## src/rtl/ps2_pkg.sv

```systemverilog
// Shared types and constants for the PS/2 keyboard receiver.
// Frame FSM states, scan-code prefix bytes and the odd-parity helper.
package ps2_pkg;

   typedef enum logic [1:0] {
      IDLE   = 2'd0,
      DATA   = 2'd1,
      PARITY = 2'd2,
      STOP   = 2'd3
   } rx_state_t;

   localparam logic [7:0] PS2_EXT   = 8'hE0;
   localparam logic [7:0] PS2_BRK   = 8'hF0;
   localparam int         DATA_BITS = 8;

   // Odd parity holds when data bits plus parity bit contain an odd number of ones.
   function automatic logic odd_parity(input logic [7:0] data, input logic par);
      return ^{data, par};
   endfunction

endpackage

```

## src/rtl/ps2_frame_rx.sv

```systemverilog
// PS/2 device-to-host deframer: synchroniser, clock glitch filter,
// falling-edge bit strobe, frame FSM and mid-frame inactivity timeout.
//
// state  | meaning
// IDLE   | waiting for a start bit (0) on a strobe
// DATA   | shifting in 8 data bits, LSB first
// PARITY | capturing the parity bit
// STOP   | checking stop bit and parity, then back to IDLE
module ps2_frame_rx
   import ps2_pkg::*;
#(
   parameter int FILTER_LEN     = 8,
   parameter int TIMEOUT_CYCLES = 50000
) (
   input  logic       clk,
   input  logic       rst,
   input  logic       kbClk,
   input  logic       kbData,
   output logic [7:0] byteOut,
   output logic       byteValid,
   output logic       frameErr
);

   localparam int TO_W  = (TIMEOUT_CYCLES > 1) ? $clog2(TIMEOUT_CYCLES) : 1;
   localparam int CNT_W = $clog2(DATA_BITS);
   localparam logic [TO_W-1:0]  TO_LOAD  = TO_W'(TIMEOUT_CYCLES - 1);
   localparam logic [CNT_W-1:0] LAST_BIT = CNT_W'(DATA_BITS - 1);

   logic                  clk_s1, clk_s2;
   logic                  dat_s1, dat_s2;
   logic [FILTER_LEN-1:0] filt_sr;
   logic                  clk_filt, clk_filt_d;
   logic                  strobe;

   rx_state_t             state, next_state;
   logic [CNT_W-1:0]      bit_cnt;
   logic [7:0]            shift;
   logic                  par_bit;
   logic [TO_W-1:0]       to_cnt;
   logic                  timeout_hit;
   logic                  accept;
   logic                  reject;

   // Idle-high bus: everything in the input path resets to 1 so reset makes no edge.
   always_ff @(posedge clk) begin
      if (rst) begin
         clk_s1     <= 1'b1;
         clk_s2     <= 1'b1;
         dat_s1     <= 1'b1;
         dat_s2     <= 1'b1;
         filt_sr    <= '1;
         clk_filt   <= 1'b1;
         clk_filt_d <= 1'b1;
         strobe     <= 1'b0;
      end else begin
         clk_s1     <= kbClk;
         clk_s2     <= clk_s1;
         dat_s1     <= kbData;
         dat_s2     <= dat_s1;
         filt_sr    <= {filt_sr[FILTER_LEN-2:0], clk_s2};
         if (&filt_sr) begin
            clk_filt <= 1'b1;
         end else if (~|filt_sr) begin
            clk_filt <= 1'b0;
         end
         clk_filt_d <= clk_filt;
         strobe     <= clk_filt_d & ~clk_filt;
      end
   end

   always_ff @(posedge clk) begin
      if (rst) begin
         state <= IDLE;
      end else begin
         state <= next_state;
      end
   end

   // A strobe takes priority over an expiring timeout in the same cycle.
   always_comb begin
      next_state  = state;
      accept      = 1'b0;
      reject      = 1'b0;
      timeout_hit = (state != IDLE) && (to_cnt == '0);
      if (strobe) begin
         case (state)
            IDLE:    if (!dat_s2) next_state = DATA;
            DATA:    if (bit_cnt == LAST_BIT) next_state = PARITY;
            PARITY:  next_state = STOP;
            STOP: begin
               next_state = IDLE;
               if (dat_s2 && odd_parity(shift, par_bit)) begin
                  accept = 1'b1;
               end else begin
                  reject = 1'b1;
               end
            end
            default: next_state = IDLE;
         endcase
      end else if (timeout_hit) begin
         next_state = IDLE;
         reject     = 1'b1;
      end
   end

   always_ff @(posedge clk) begin
      if (rst) begin
         bit_cnt   <= '0;
         shift     <= '0;
         par_bit   <= 1'b0;
         to_cnt    <= '0;
         byteOut   <= '0;
         byteValid <= 1'b0;
         frameErr  <= 1'b0;
      end else begin
         if ((state == IDLE) || strobe) begin
            to_cnt <= TO_LOAD;
         end else if (to_cnt != '0) begin
            to_cnt <= to_cnt - 1'b1;
         end
         if (strobe) begin
            case (state)
               IDLE:    bit_cnt <= '0;
               DATA: begin
                  shift   <= {dat_s2, shift[7:1]};
                  bit_cnt <= bit_cnt + 1'b1;
               end
               PARITY:  par_bit <= dat_s2;
               default: ;
            endcase
         end
         byteValid <= accept;
         frameErr  <= reject;
         if (accept) begin
            byteOut <= shift;
         end
      end
   end

endmodule

```

## src/rtl/ps2_receiver.sv

```systemverilog
// PS/2 keyboard front end: frame receiver plus E0/F0 prefix decoder
// producing the {extended, scan code} of the currently held key.
module ps2_receiver
   import ps2_pkg::*;
#(
   parameter int FILTER_LEN     = 8,
   parameter int TIMEOUT_CYCLES = 50000
) (
   input  logic       clk,
   input  logic       rst,
   input  logic       kbClk,
   input  logic       kbData,
   output logic [8:0] keyCodeOut,
   output logic       keyValid,
   output logic [7:0] byteOut,
   output logic       byteValid,
   output logic       frameErr
);

   logic       ext_pend;
   logic       brk_pend;
   logic [8:0] code;

   ps2_frame_rx #(
      .FILTER_LEN    (FILTER_LEN),
      .TIMEOUT_CYCLES(TIMEOUT_CYCLES)
   ) u_frame_rx (
      .clk      (clk),
      .rst      (rst),
      .kbClk    (kbClk),
      .kbData   (kbData),
      .byteOut  (byteOut),
      .byteValid(byteValid),
      .frameErr (frameErr)
   );

   assign code = {ext_pend, byteOut};

   // A break only clears the held code if it releases that same key.
   always_ff @(posedge clk) begin
      if (rst) begin
         keyCodeOut <= '0;
         keyValid   <= 1'b0;
         ext_pend   <= 1'b0;
         brk_pend   <= 1'b0;
      end else begin
         keyValid <= 1'b0;
         if (frameErr) begin
            ext_pend <= 1'b0;
            brk_pend <= 1'b0;
         end else if (byteValid) begin
            if (byteOut == PS2_EXT) begin
               ext_pend <= 1'b1;
            end else if (byteOut == PS2_BRK) begin
               brk_pend <= 1'b1;
            end else begin
               if (brk_pend) begin
                  if (code == keyCodeOut) begin
                     keyCodeOut <= '0;
                  end
               end else begin
                  keyCodeOut <= code;
                  keyValid   <= 1'b1;
               end
               ext_pend <= 1'b0;
               brk_pend <= 1'b0;
            end
         end
      end
   end

endmodule

```

## config.mk

```make
export PLATFORM = asap7
export DESIGN_NAME = ps2_receiver
export DESIGN_NICKNAME = d
export VERILOG_FILES = /design/src/rtl/ps2_pkg.sv /design/src/rtl/ps2_frame_rx.sv /design/src/rtl/ps2_receiver.sv
export SDC_FILE = /design/constraint.sdc
export NUM_CORES = 1
export LEC_CHECK = 0
export BUFFER_PORTS_ARGS = -buffer_cell BUFx2_ASAP7_75t_R
export CAP_MARGIN = 20
export CORE_AREA = 1 1 10.2 10.4
export CORNER = BC
export CTS_CLUSTER_SIZE = 14
export DETAILED_ROUTE_END_ITERATION = 7
export DIE_AREA = 0 0 11.2 11.4
export PLACE_DENSITY = 0.8
export SLEW_MARGIN = 15
export SYNTH_ARGS = -nofsm -noshare
export SYNTH_HDL_FRONTEND = slang
export SYNTH_HIERARCHICAL = 1
export SYNTH_MINIMUM_KEEP_SIZE = 0
export SYNTH_SLANG_ARGS = --single-unit
```

## constraint.sdc

```tcl
# times in ps, capacitances in fF
create_clock -name clk -period 270 [get_ports clk]
set_input_delay 40.5 -clock clk [delete_from_list [all_inputs] [get_ports clk]]
set_output_delay 40.5 -clock clk [all_outputs]
set_load 1 [all_outputs]
```

; ---- Yosys cells after proc, flatten, opt, wreduce, memory -nomap -nowiden
; Cells that the tools add are included.
[classes]
n_addsub = 2
n_div = 0
n_bitwise = 6
eq_ne = 11
n_reduce_logical = 24
n_mul = 0
muxes = 21
n_shift = 0
order_cmp = 0
[op_table]
columns = op, count
row1 = $mux 16, 2
row2 = $mux 9, 2
row3 = $eq 8x8->1 const B, 2
row4 = $logic_not 16->1, 1
row5 = $reduce_bool 16->1, 1
row6 = $sub 16x1->16 const B, 1
row7 = $mux 1, 11
row8 = $reduce_and 2->1, 5
row9 = $eq 9x9->1, 1
row10 = $reduce_xor 9->1, 1
row11 = $mux 2, 4
row12 = $pmux 2 s4, 1
row13 = $reduce_and 8->1, 1
row14 = $reduce_bool 2->1, 4
row15 = $reduce_or 8->1, 1
row16 = $ne 3x3->1 const B, 2
row17 = $pmux 3 s2, 1
row18 = $reduce_or 2->1, 3
row19 = $not 1->1, 5
row20 = $reduce_and 5->1, 1
row21 = $reduce_or 5->1, 1
row22 = $eq 2x2->1 const B, 2
row23 = $add 3x1->3 const B, 1
row24 = $eq 3x3->1 const B, 1
row25 = 8 further kinds, 9
[word_totals]
latch_bits = 0
out_inout_bits = 20
inputBits = 4
mem_count = 0
word_cells = 85
register_bits = 67
mem_bits_ro = 0
ramBits = 0

; ---- Longest topological paths before layout
; Gate-level depths: netlist of run 1.
[logic_depth]
word_depth = 5
depth_mapped = 8
ltp_nobuf = 6

; ---- By module
; The synthesis of run 1 kept the hierarchy.
[modules_own_cells]
columns = module, seq_area_each_um2, instances, area_each_um2, cells_each
row1 = ps2_frame_rx, 16.038, 1, 34.700, 251
row2 = ps2_receiver, 3.499, 1, 14.740, 105

; ---- Least setup slack after synthesis of run 1
; OpenSTA, ideal clock, no wires.
[synth_timing]
path_kind = register -> register
start = reg u_frame_rx.shift[3]
end = reg u_frame_rx.byteOut[0]
n_path_buf = 0
synth_period_minus_slack_ps = 199.9
setup_time_ps = 10.1
required_ps = 259.9
arrival_ps = 189.8
path_stages_with_launch = 7
path_slack_ps = 70.1
path_cell_list = DFFHQNx1 > XNOR2x2 > XNOR2x1 > XNOR2x1 > XNOR2x1 > OR4x1 > OA211x2
[synth_between]
elab_chain_len = 5
[synth_rtl]
columns = item, line_no
row1 = from (decl), ps2_frame_rx.sv:37  ; logic [7:0] shift;
row2 = from (signal assigned), ps2_frame_rx.sv:125  ; shift <= {dat_s2, shift[7:1]};
row3 = $reduce_xor 9->1, ps2_pkg.sv:18  ; return ^{data, par};
row4 = $logic_and 1x1->1, ps2_frame_rx.sv:92  ; if (dat_s2 && odd_parity(shift, par_bit)) begin
row5 = $mux 1, ps2_frame_rx.sv:92
row6 = $mux 1, ps2_frame_rx.sv:86  ; case (state)
row7 = $mux 1, ps2_frame_rx.sv:85  ; if (strobe) begin
row8 = to (signal assigned), ps2_frame_rx.sv:135  ; byteOut <= shift;
row9 = to (decl), ps2_frame_rx.sv:19  ; output logic [7:0] byteOut,
; Every way passes these cells.
; A chain may end at the register's enable or synchronous reset.

; ---- Final worst setup path of run 1
; Ends and elaborated chain as after synthesis.

==> out/results.txt, run 1 <==
Mapped Area = 49.44 µm²
period utilisation layout = 0.7696
Max Cap Viol = 0
M2 Resource Use GR = 0.1508
Post-Syn Nets = 360
crit path DAT = 254 ps
vias in the first global route = 2858
CTS tree = done
final core utilization = 0.6451
#FFs+latches synth = 67
clock sink count = 67
Num CTS Buffers = 9
Critical Path, Cell by Cell = XNOR2x2 > XNOR2x1 > XNOR2x1 > XNOR2x1 > NOR3x2 > OA211x2
Slowest-stage cell, CP = DFFHQNx1
dpl hpwl = 533.5 µm
final setup violation count = 0
area delta synth->final = 9.318%
Crit. End Element = flop
setup slack at placement = 61.81 ps
Hold Path Origin = rst
core area = 83.78 µm²
row count = 34
Clock Tree Buf Depth = 2
final worst path period need = 207.8 ps
Worst Path Required = 317 ps
worst-margin pin slew = 129.4 ps
status = finished, final reports clean
P_leak = 35.05 nW
first-pass GRT wire length = 1259 µm
DRC = 0
most used cell, CP = XNOR2x1
# H-tree levels = 3
Synth top area share = 0.3952
DRT iter0 DRCs = 68
full die area = 127.7 µm²
delay of the slowest critical-path stage = 49 ps
R2R Setup Slk = 62 ps
Root Driver = BUFx2
M3 wire length = 399 µm
M2 wire length = 275 µm
largest net degree at the start of global routing = 21
Via density = 6.631
fin worst setup slack = 62.21 ps
post-synth top area cell = DFFHQNx1
Setup TNS = 0 ps
initial core utilization = 0.5902
worst r2r src = u_frame_rx/shift[3]
f_max = 4812 MHz
Post-Syn Instances = 356
RePlAce Congestion = 0.5085
Power Dens Cells = 11720 nW/µm²
register area share after synthesis = 0.3952
final net count = 384
total congestion overflow = 0
Setup CP Type = flop to flop
Slew Viols, Final = 0
Die W = 11.20 µm
Avg Cell Area, Syn = 0.1389 µm²
worst vdd ir = 3.494 mV
routed wire length = 737 µm
drt pass-1 iters = 4
Overall Global Routing Usage = 0.07356
Fin Clk Skew = 4.492 ps
Worst Hold Class = input pin to flop
YS warnings = 33
CP Launch Point = u_frame_rx/shift[3]
Worst Setup Start Kind = flop
M4 wire length = 53 µm
ANT cells = 0
Die Ht = 11.40 µm
final hold violations = 0
M3 Resource Use GR = 0.1584
worst-skew pair later-pin latency = 48 ps
via count = 3004
Filler cells = 430
top cells by area, synth = DFFHQNx1, OA31x2, NAND2x1
RSZ-0062 raised after global routing = no
Netlist cell types = 32
share of layout cells above drive strength 1 = 0.3896
antenna-violating nets left = 0
WHS = 10.62 ps
num ports = 24
GR peak layer = M3
routed len/inst = 1.627 µm
max_slew headroom = 0.5956
CP max FO = 10
Synth async-reset ratio = 0
PnR Total Power = 0.6335 mW
Worst-path clk slew = 30 ps
Most used DFF post-synth = DFFHQNx1
buffers added on ports = 23
global routing usage on M4 = 0.02826
post-CTS setup buffer count = 0
## power breakdown
| group | switching [mW] | internal, mW |
|---|---|---|
| logic | 0.0121 | 0.0121 |
| registers | 0.00470 | 0.373 |
| clock network | 0.164 | 0.0677 |
| total | 0.181 | 0.453 |
## metrics by stage
| step | cells | cell area [µm²] |
|---|---|---|
| CTS | 451 | 53.90 |
| global route | 453 | 54.05 |
| global placement | 435 | 52.11 |
| detailed placement | 435 | 52.11 |
| finish | 453 | 54.05 |
| floorplan | 356 | 49.44 |
## layer usage
layer / vias to the layer above / part of all wire
M4: 13 / 0.072
M3: 108 / 0.54
M1: 1257 / -
M6: 0 / 0
M5: 0 / 0.012
M7: - / 0
M2: 1626 / 0.37
## cells in the mapped netlist, types with 2 or more instances
library cell / number
AND5x1: 4
AO32x1: 2
OA21x2: 19
XNOR2x2: 12
OA211x2: 19
OA31x2: 18
OR3x1: 4
AOI21x1: 9
BUFx2: 12
NAND2x1: 31
AND2x2: 15
OR4x1: 14
AO21x1: 14
XNOR2x1: 7
NOR2x1: 17
BUFx6f: 2
OR2x2: 5
XOR2x2: 6
INVx1: 45
AND4x1: 4
AND4x2: 6
AND3x1: 15
DFFHQNx1: 67
## registers in the layout, summed over array words and instances, names as in the netlist, 2 cells and up
signal,count
u_frame_rx/byteOut,8
u_frame_rx/bit_cnt,3
u_frame_rx/state,2
u_frame_rx/filt_sr,8
u_frame_rx/to_cnt,16
u_frame_rx/shift,8
keyCodeOut,9
## logic make-up after synthesis
group	share of synthesized area
xor gates and xnor gates	0.08316
buffers and inverters	0.06517
AOI/OAI and AO/OA	0.2188
DFF	0.3952
and+or+nand+nor	0.2377
## worst max-delay path: cells and delay by family, from the launching register on
kind / cells / cell delay [ps]
compound gates: 1 / 29
xor+xnor: 4 / 96
flops: 1 / 49
simple gates: 1 / 30
## repair_timing
item / CTS / global route
hold buffers: 0 / 2
gates resized for setup: 0 / 0
hold endpoints to repair: 0 / 2
## cells in the final DEF, fill, tap and decap left out, types with 4 or more instances in the layout
cell type / count
AND5x1: 4
AOI21x1: 9
AND4x2: 6
OA31x2: 18
XNOR2x1: 7
OR3x1: 4
OR4x1: 14
XOR2x2: 6
AND4x1: 4
AO21x1: 14
AND2x2: 15
OA21x2: 19
DFFHQNx1: 67
NAND2x1: 31
NOR2x1: 17
OR2x2: 5
INVx1: 45
XNOR2x2: 12
BUFx2: 34
OA211x2: 19
AND3x1: 15
## final cells by class
cell class	count	area, µm²	share of cell area
multi-input cells	229	26.68	0.4937
flip-flops and latches	67	19.54	0.3615
repair buffers	28	2.085	0.03858
well taps	68	1.983	0.03669
inverters	45	1.968	0.03642
clock inverters	7	1.137	0.02104
clock buffers	9	0.6561	0.01214
## path summary, 6_finish.rpt
path,end,cells past startpoint
max,u_frame_rx/byteOut[0],6
min,u_frame_rx/bit_cnt[1],2
min reg2reg,u_frame_rx/filt_sr[0],1
max reg2reg,u_frame_rx/byteOut[0],6
No activity file was read; power rests on OpenSTA's default activity.
==> inputs of run 2 (changes only) <==
- clock period: 270 -> 210 ps (I/O delays scaled with it)
==> out/results.txt, run 2 (synthesized netlist as in run 1, its figures left out) <==
PnR Total Power = 0.9136 mW
Filler cells = 440
Reg with most FFs = u_frame_rx/to_cnt
Hold Buf Count CTS = 2
combinational power share = 0.040
most frequent cells in the layout = DFFHQNx1, INVx1, BUFx2, NAND2x1, BUFx3
largest net degree at the start of global routing = 21
num ports = 24
Max Cap Viol = 0
routed wire length = 781 µm
switching power = 0.1960 mW
first-pass GRT wire length = 1302 µm
drt pass-1 iters = 3
Cell Int Power = 0.7175 mW
max_slew headroom = 0.7641
clock sink count = 67
period utilisation layout = 0.9490
final hold violations = 0
Clock power frac = 0.431
Worst-path clk slew = 26 ps
DRT iter0 DRCs = 46
Power Dens Cells = 16290 nW/µm²
crit path DAT = 237 ps
worst vdd ir = 4.779 mV
routed len/inst = 1.648 µm
dpl hpwl = 596.6 µm
Die Ht = 11.40 µm
antenna-violating nets left = 0
area delta synth->final = 13.42%
Worst Path Required = 248 ps
# H-tree levels = 3
Slew Viols, Final = 0
dpl cells = 456
Root Driver = BUFx2
Layout Cell Area excl Fill = 56.07 µm²
worst-skew pair later-pin latency = 46 ps
vias in the first global route = 3068
final setup violation count = 0
total congestion overflow = 0
ANT cells = 0
post-CTS setup buffer count = 0
final worst path period need = 199.3 ps
Via density = 6.557
status = finished, final reports clean
Clock Tree Buf Depth = 2
share of layout cells above drive strength 1 = 0.4212
RSZ-0062 raised after global routing = no
Num CTS Buffers = 9
Overall Global Routing Usage = 0.07656
full die area = 127.7 µm²
max reg flops = 16
sequential share of power = 0.529
row count = 34
initial core utilization = 0.5902
Worst Setup Start Kind = flop
Worst Hold Class = input pin to flop
post-placement cell area = 53.95 µm²
DRC = 0
CTS tree = done
Crit. End Element = flop
commonest non-fill, non-tap cell in the layout = DFFHQNx1
final net count = 405
RePlAce Congestion = 0.5293
Top Registers = u_frame_rx/to_cnt x16, keyCodeOut x9
worst-margin pin slew = 75.50 ps
Fin Clk Skew = 3.806 ps
non-filler instance count after layout = 474
core area = 83.78 µm²
Setup CP Type = flop to flop
buffers added on ports = 23
f_max = 5018 MHz
P_leak = 38.19 nW
switching portion of total power = 0.2146
via count = 3108
Setup TNS = 0 ps
Die W = 11.20 µm
post_cts resized = 0
CP max FO = 3
-- run 2: area by class of cell --
type | instances | area [µm²] | share of cell area
clock buffer | 15 | 1.910 | 0.03406
tap | 68 | 1.983 | 0.03536
clock inverter | 1 | 0.07290 | 0.001300
multi-input combinational | 229 | 26.68 | 0.4758
sequential | 67 | 19.54 | 0.3484
timing repair buffer | 49 | 3.922 | 0.06994
inverter | 45 | 1.968 | 0.03510
-- run 2: final timing paths --
check                        from               endpoint  slack [ps]  cells past startpoint
max          u_frame_rx/to_cnt[4]  u_frame_rx/to_cnt[13]          11                      6
min                         kbClk      u_frame_rx/clk_s1          10                      3
max reg2reg  u_frame_rx/to_cnt[4]  u_frame_rx/to_cnt[13]          11                      6
min reg2reg     u_frame_rx/clk_s2  u_frame_rx/filt_sr[0]          29                      1
-- run 2: per-layer routing --
layer | wire [µm] | GRT usage | share of wire | up-vias
M7 | 0 | 0 | 0 | -
M6 | 0 | 0 | 0 | 0
M5 | 17 | 0.02675 | 0.022 | 0
M4 | 42 | 0.02096 | 0.054 | 20
M3 | 424 | 0.1678 | 0.54 | 87
M2 | 296 | 0.1543 | 0.38 | 1701
M1 | - | - | - | 1300
-- run 2: critical path, cell delays in order (launching register included) --
cell and delay [ps]:
DFFHQNx1 47, AND4x1 29, AND5x1 35, AND3x1 25, AND3x1 20, XNOR2x2 21, AND2x2 14
-- run 2: metrics by stage --
step	utilization	hold slack, ps	setup slack [ps]
2_1_floorplan	-	30.38	10.14
3_3_place_gp	0.6439	30.56	10.97
3_5_place_dp	0.6439	30.84	8.044
4_1_cts	0.6693	8.142	11.05
5_1_grt	0.6693	6.824	2.517
6_report	0.6693	10.37	10.72
-- run 2: power by group through the flow --
stage | Sequential [mW] | Combinational [mW] | Clock (mW)
floorplan | 0.503 | 0.0284 | 0
global placement | 0.502 | 0.0352 | 0
detailed placement | 0.502 | 0.0356 | 0
CTS | 0.483 | 0.0366 | 0.396
global route | 0.484 | 0.0380 | 0.410
finish | 0.483 | 0.0366 | 0.394
==> inputs of run 3 (changes only) <==
==> constraint.sdc (replaced) <==
# times in ps, capacitances in fF
create_clock -name clk -period 210 [get_ports clk]
set_input_delay 10.5 -clock clk [delete_from_list [all_inputs] [get_ports clk]]
set_output_delay 10.5 -clock clk [all_outputs]
set_load 1 [all_outputs]
==> out/results.txt, run 3 (synthesized netlist as in run 1, its figures left out) <==
status = finished, final reports clean
vias in the first global route = 3076
initial core utilization = 0.5902
Worst Setup Start Kind = flop
Reg with most FFs = u_frame_rx/to_cnt
Power Dens Cells = 16570 nW/µm²
Root Driver = BUFx2
Worst Hold Class = input pin to flop
final net count = 409
DRC = 0
worst-skew pair later-pin latency = 45 ps
most frequent cells in the layout = DFFHQNx1, INVx1, BUFx2, NAND2x1, BUFx3
final setup violation count = 0
CP max FO = 10
dpl hpwl = 583.9 µm
ANT cells = 0
clock sink count = 67
row count = 34
P_leak = 38.50 nW
max reg flops = 16
fin worst setup slack = 7.706 ps
worst-margin pin slew = 81.48 ps
final worst path period need = 202.3 ps
core area = 83.78 µm²
routed len/inst = 1.619 µm
Setup TNS = 0 ps
commonest non-fill, non-tap cell in the layout = DFFHQNx1
RSZ-0062 raised after global routing = no
Worst-path clk slew = 26 ps
Max Cap Viol = 0
f_max = 4943 MHz
num ports = 24
Via density = 6.569
DRT iter0 DRCs = 77
buffers added on ports = 23
Setup CP Type = flop to flop
Die W = 11.20 µm
Die Ht = 11.40 µm
area delta synth->final = 14.21%
worst vdd ir = 5.349 mV
Num CTS Buffers = 9
# H-tree levels = 3
Sequential Area = 19.54 µm²
final hold violations = 0
area of the multi-input gates = 26.68 µm²
full die area = 127.7 µm²
largest net degree at the start of global routing = 21
RePlAce Congestion = 0.5271
via count = 3140
Overall Global Routing Usage = 0.07765
routed wire length = 774 µm
share of layout cells above drive strength 1 = 0.4268
first-pass GRT wire length = 1327 µm
Clock Tree Buf Depth = 2
Fin Clk Skew = 3.708 ps
drt pass-1 iters = 3
period utilisation layout = 0.9633
Top Registers = u_frame_rx/to_cnt x16, keyCodeOut x9
setup slack at placement = 5.969 ps
Filler cells = 448
CTS tree = done
total congestion overflow = 0
Worst Path Required = 254 ps
Crit. End Element = flop
Slew Viols, Final = 0
max_slew headroom = 0.7454
antenna-violating nets left = 0
crit path DAT = 247 ps
[run 3: cell count changes in the layout (fill, tap and decap cells not counted), sizes merged]
cell and change:
BUF +4
[run 3: critical path: stages, from the launching register on]
cell,delay (ps)
DFFHQNx1,44
XNOR2x2,29
XNOR2x1,17
XNOR2x1,18
XNOR2x1,32
NOR3x2,30
OA211x2,29
[run 3: per-layer routing]
| metal | wire, µm | track usage |
|---|---|---|
| M4 | 48 | 0.02159 |
| M7 | 0 | 0 |
| M2 | 298 | 0.1656 |
| M5 | 14 | 0.02197 |
| M3 | 412 | 0.1664 |
| M6 | 0 | 0 |
[run 3: path summary, 6_finish.rpt]
| check | startpoint | to | slack, ps | depth (start not counted) |
|---|---|---|---|---|
| setup / recovery | u_frame_rx/shift[3] | u_frame_rx/byteOut[4] | 8 | 6 |
| hold / removal | rst | u_frame_rx/bit_cnt[1] | 3 | 4 |
| setup reg to reg | u_frame_rx/shift[3] | u_frame_rx/byteOut[4] | 8 | 6 |
| hold reg to reg | u_frame_rx/clk_s2 | u_frame_rx/filt_sr[0] | 29 | 1 |
[run 3: per-stage QoR]
| step | hold slack [ps] | instance area [µm²] | util | total power [mW] | instances |
|---|---|---|---|---|---|
| floorplan | 15.05 | 49.44 | - | 0.5311 | 356 |
| global placement | 26.70 | 53.86 | 0.6429 | 0.5371 | 455 |
| detailed placement | 26.69 | 53.86 | 0.6429 | 0.5373 | 455 |
| CTS | 0.3008 | 56.40 | 0.6732 | 0.9376 | 477 |
| global route | 1.003 | 56.47 | 0.6740 | 0.9543 | 478 |
| finish | 2.918 | 56.47 | 0.6740 | 0.9357 | 478 |
[run 3: where the power goes]
group,leakage (nW),internal [mW],total (mW),switching (mW)
Clock,1.76,0.241,0.415,0.174
Sequential,10.4,0.479,0.483,0.00399
Combinational,26.3,0.0194,0.0380,0.0186
Total,38.5,0.739,0.936,0.197
[run 3: final cells by class]
type / count / area share
clock buffers: 15 / 0.03589
clock inverters: 1 / 0.001291
inverters: 45 / 0.03486
multi-input cells: 229 / 0.4725
flip-flops and latches: 67 / 0.3460
well taps: 68 / 0.03511
repair buffers: 53 / 0.07436
[run 3: timing repair]
item                                   4_1_cts  5_1_grt
resized for setup                            0        0
endpoints found under the hold margin        8        1
hold buffers                                 6        1
setup buffers                                0        0
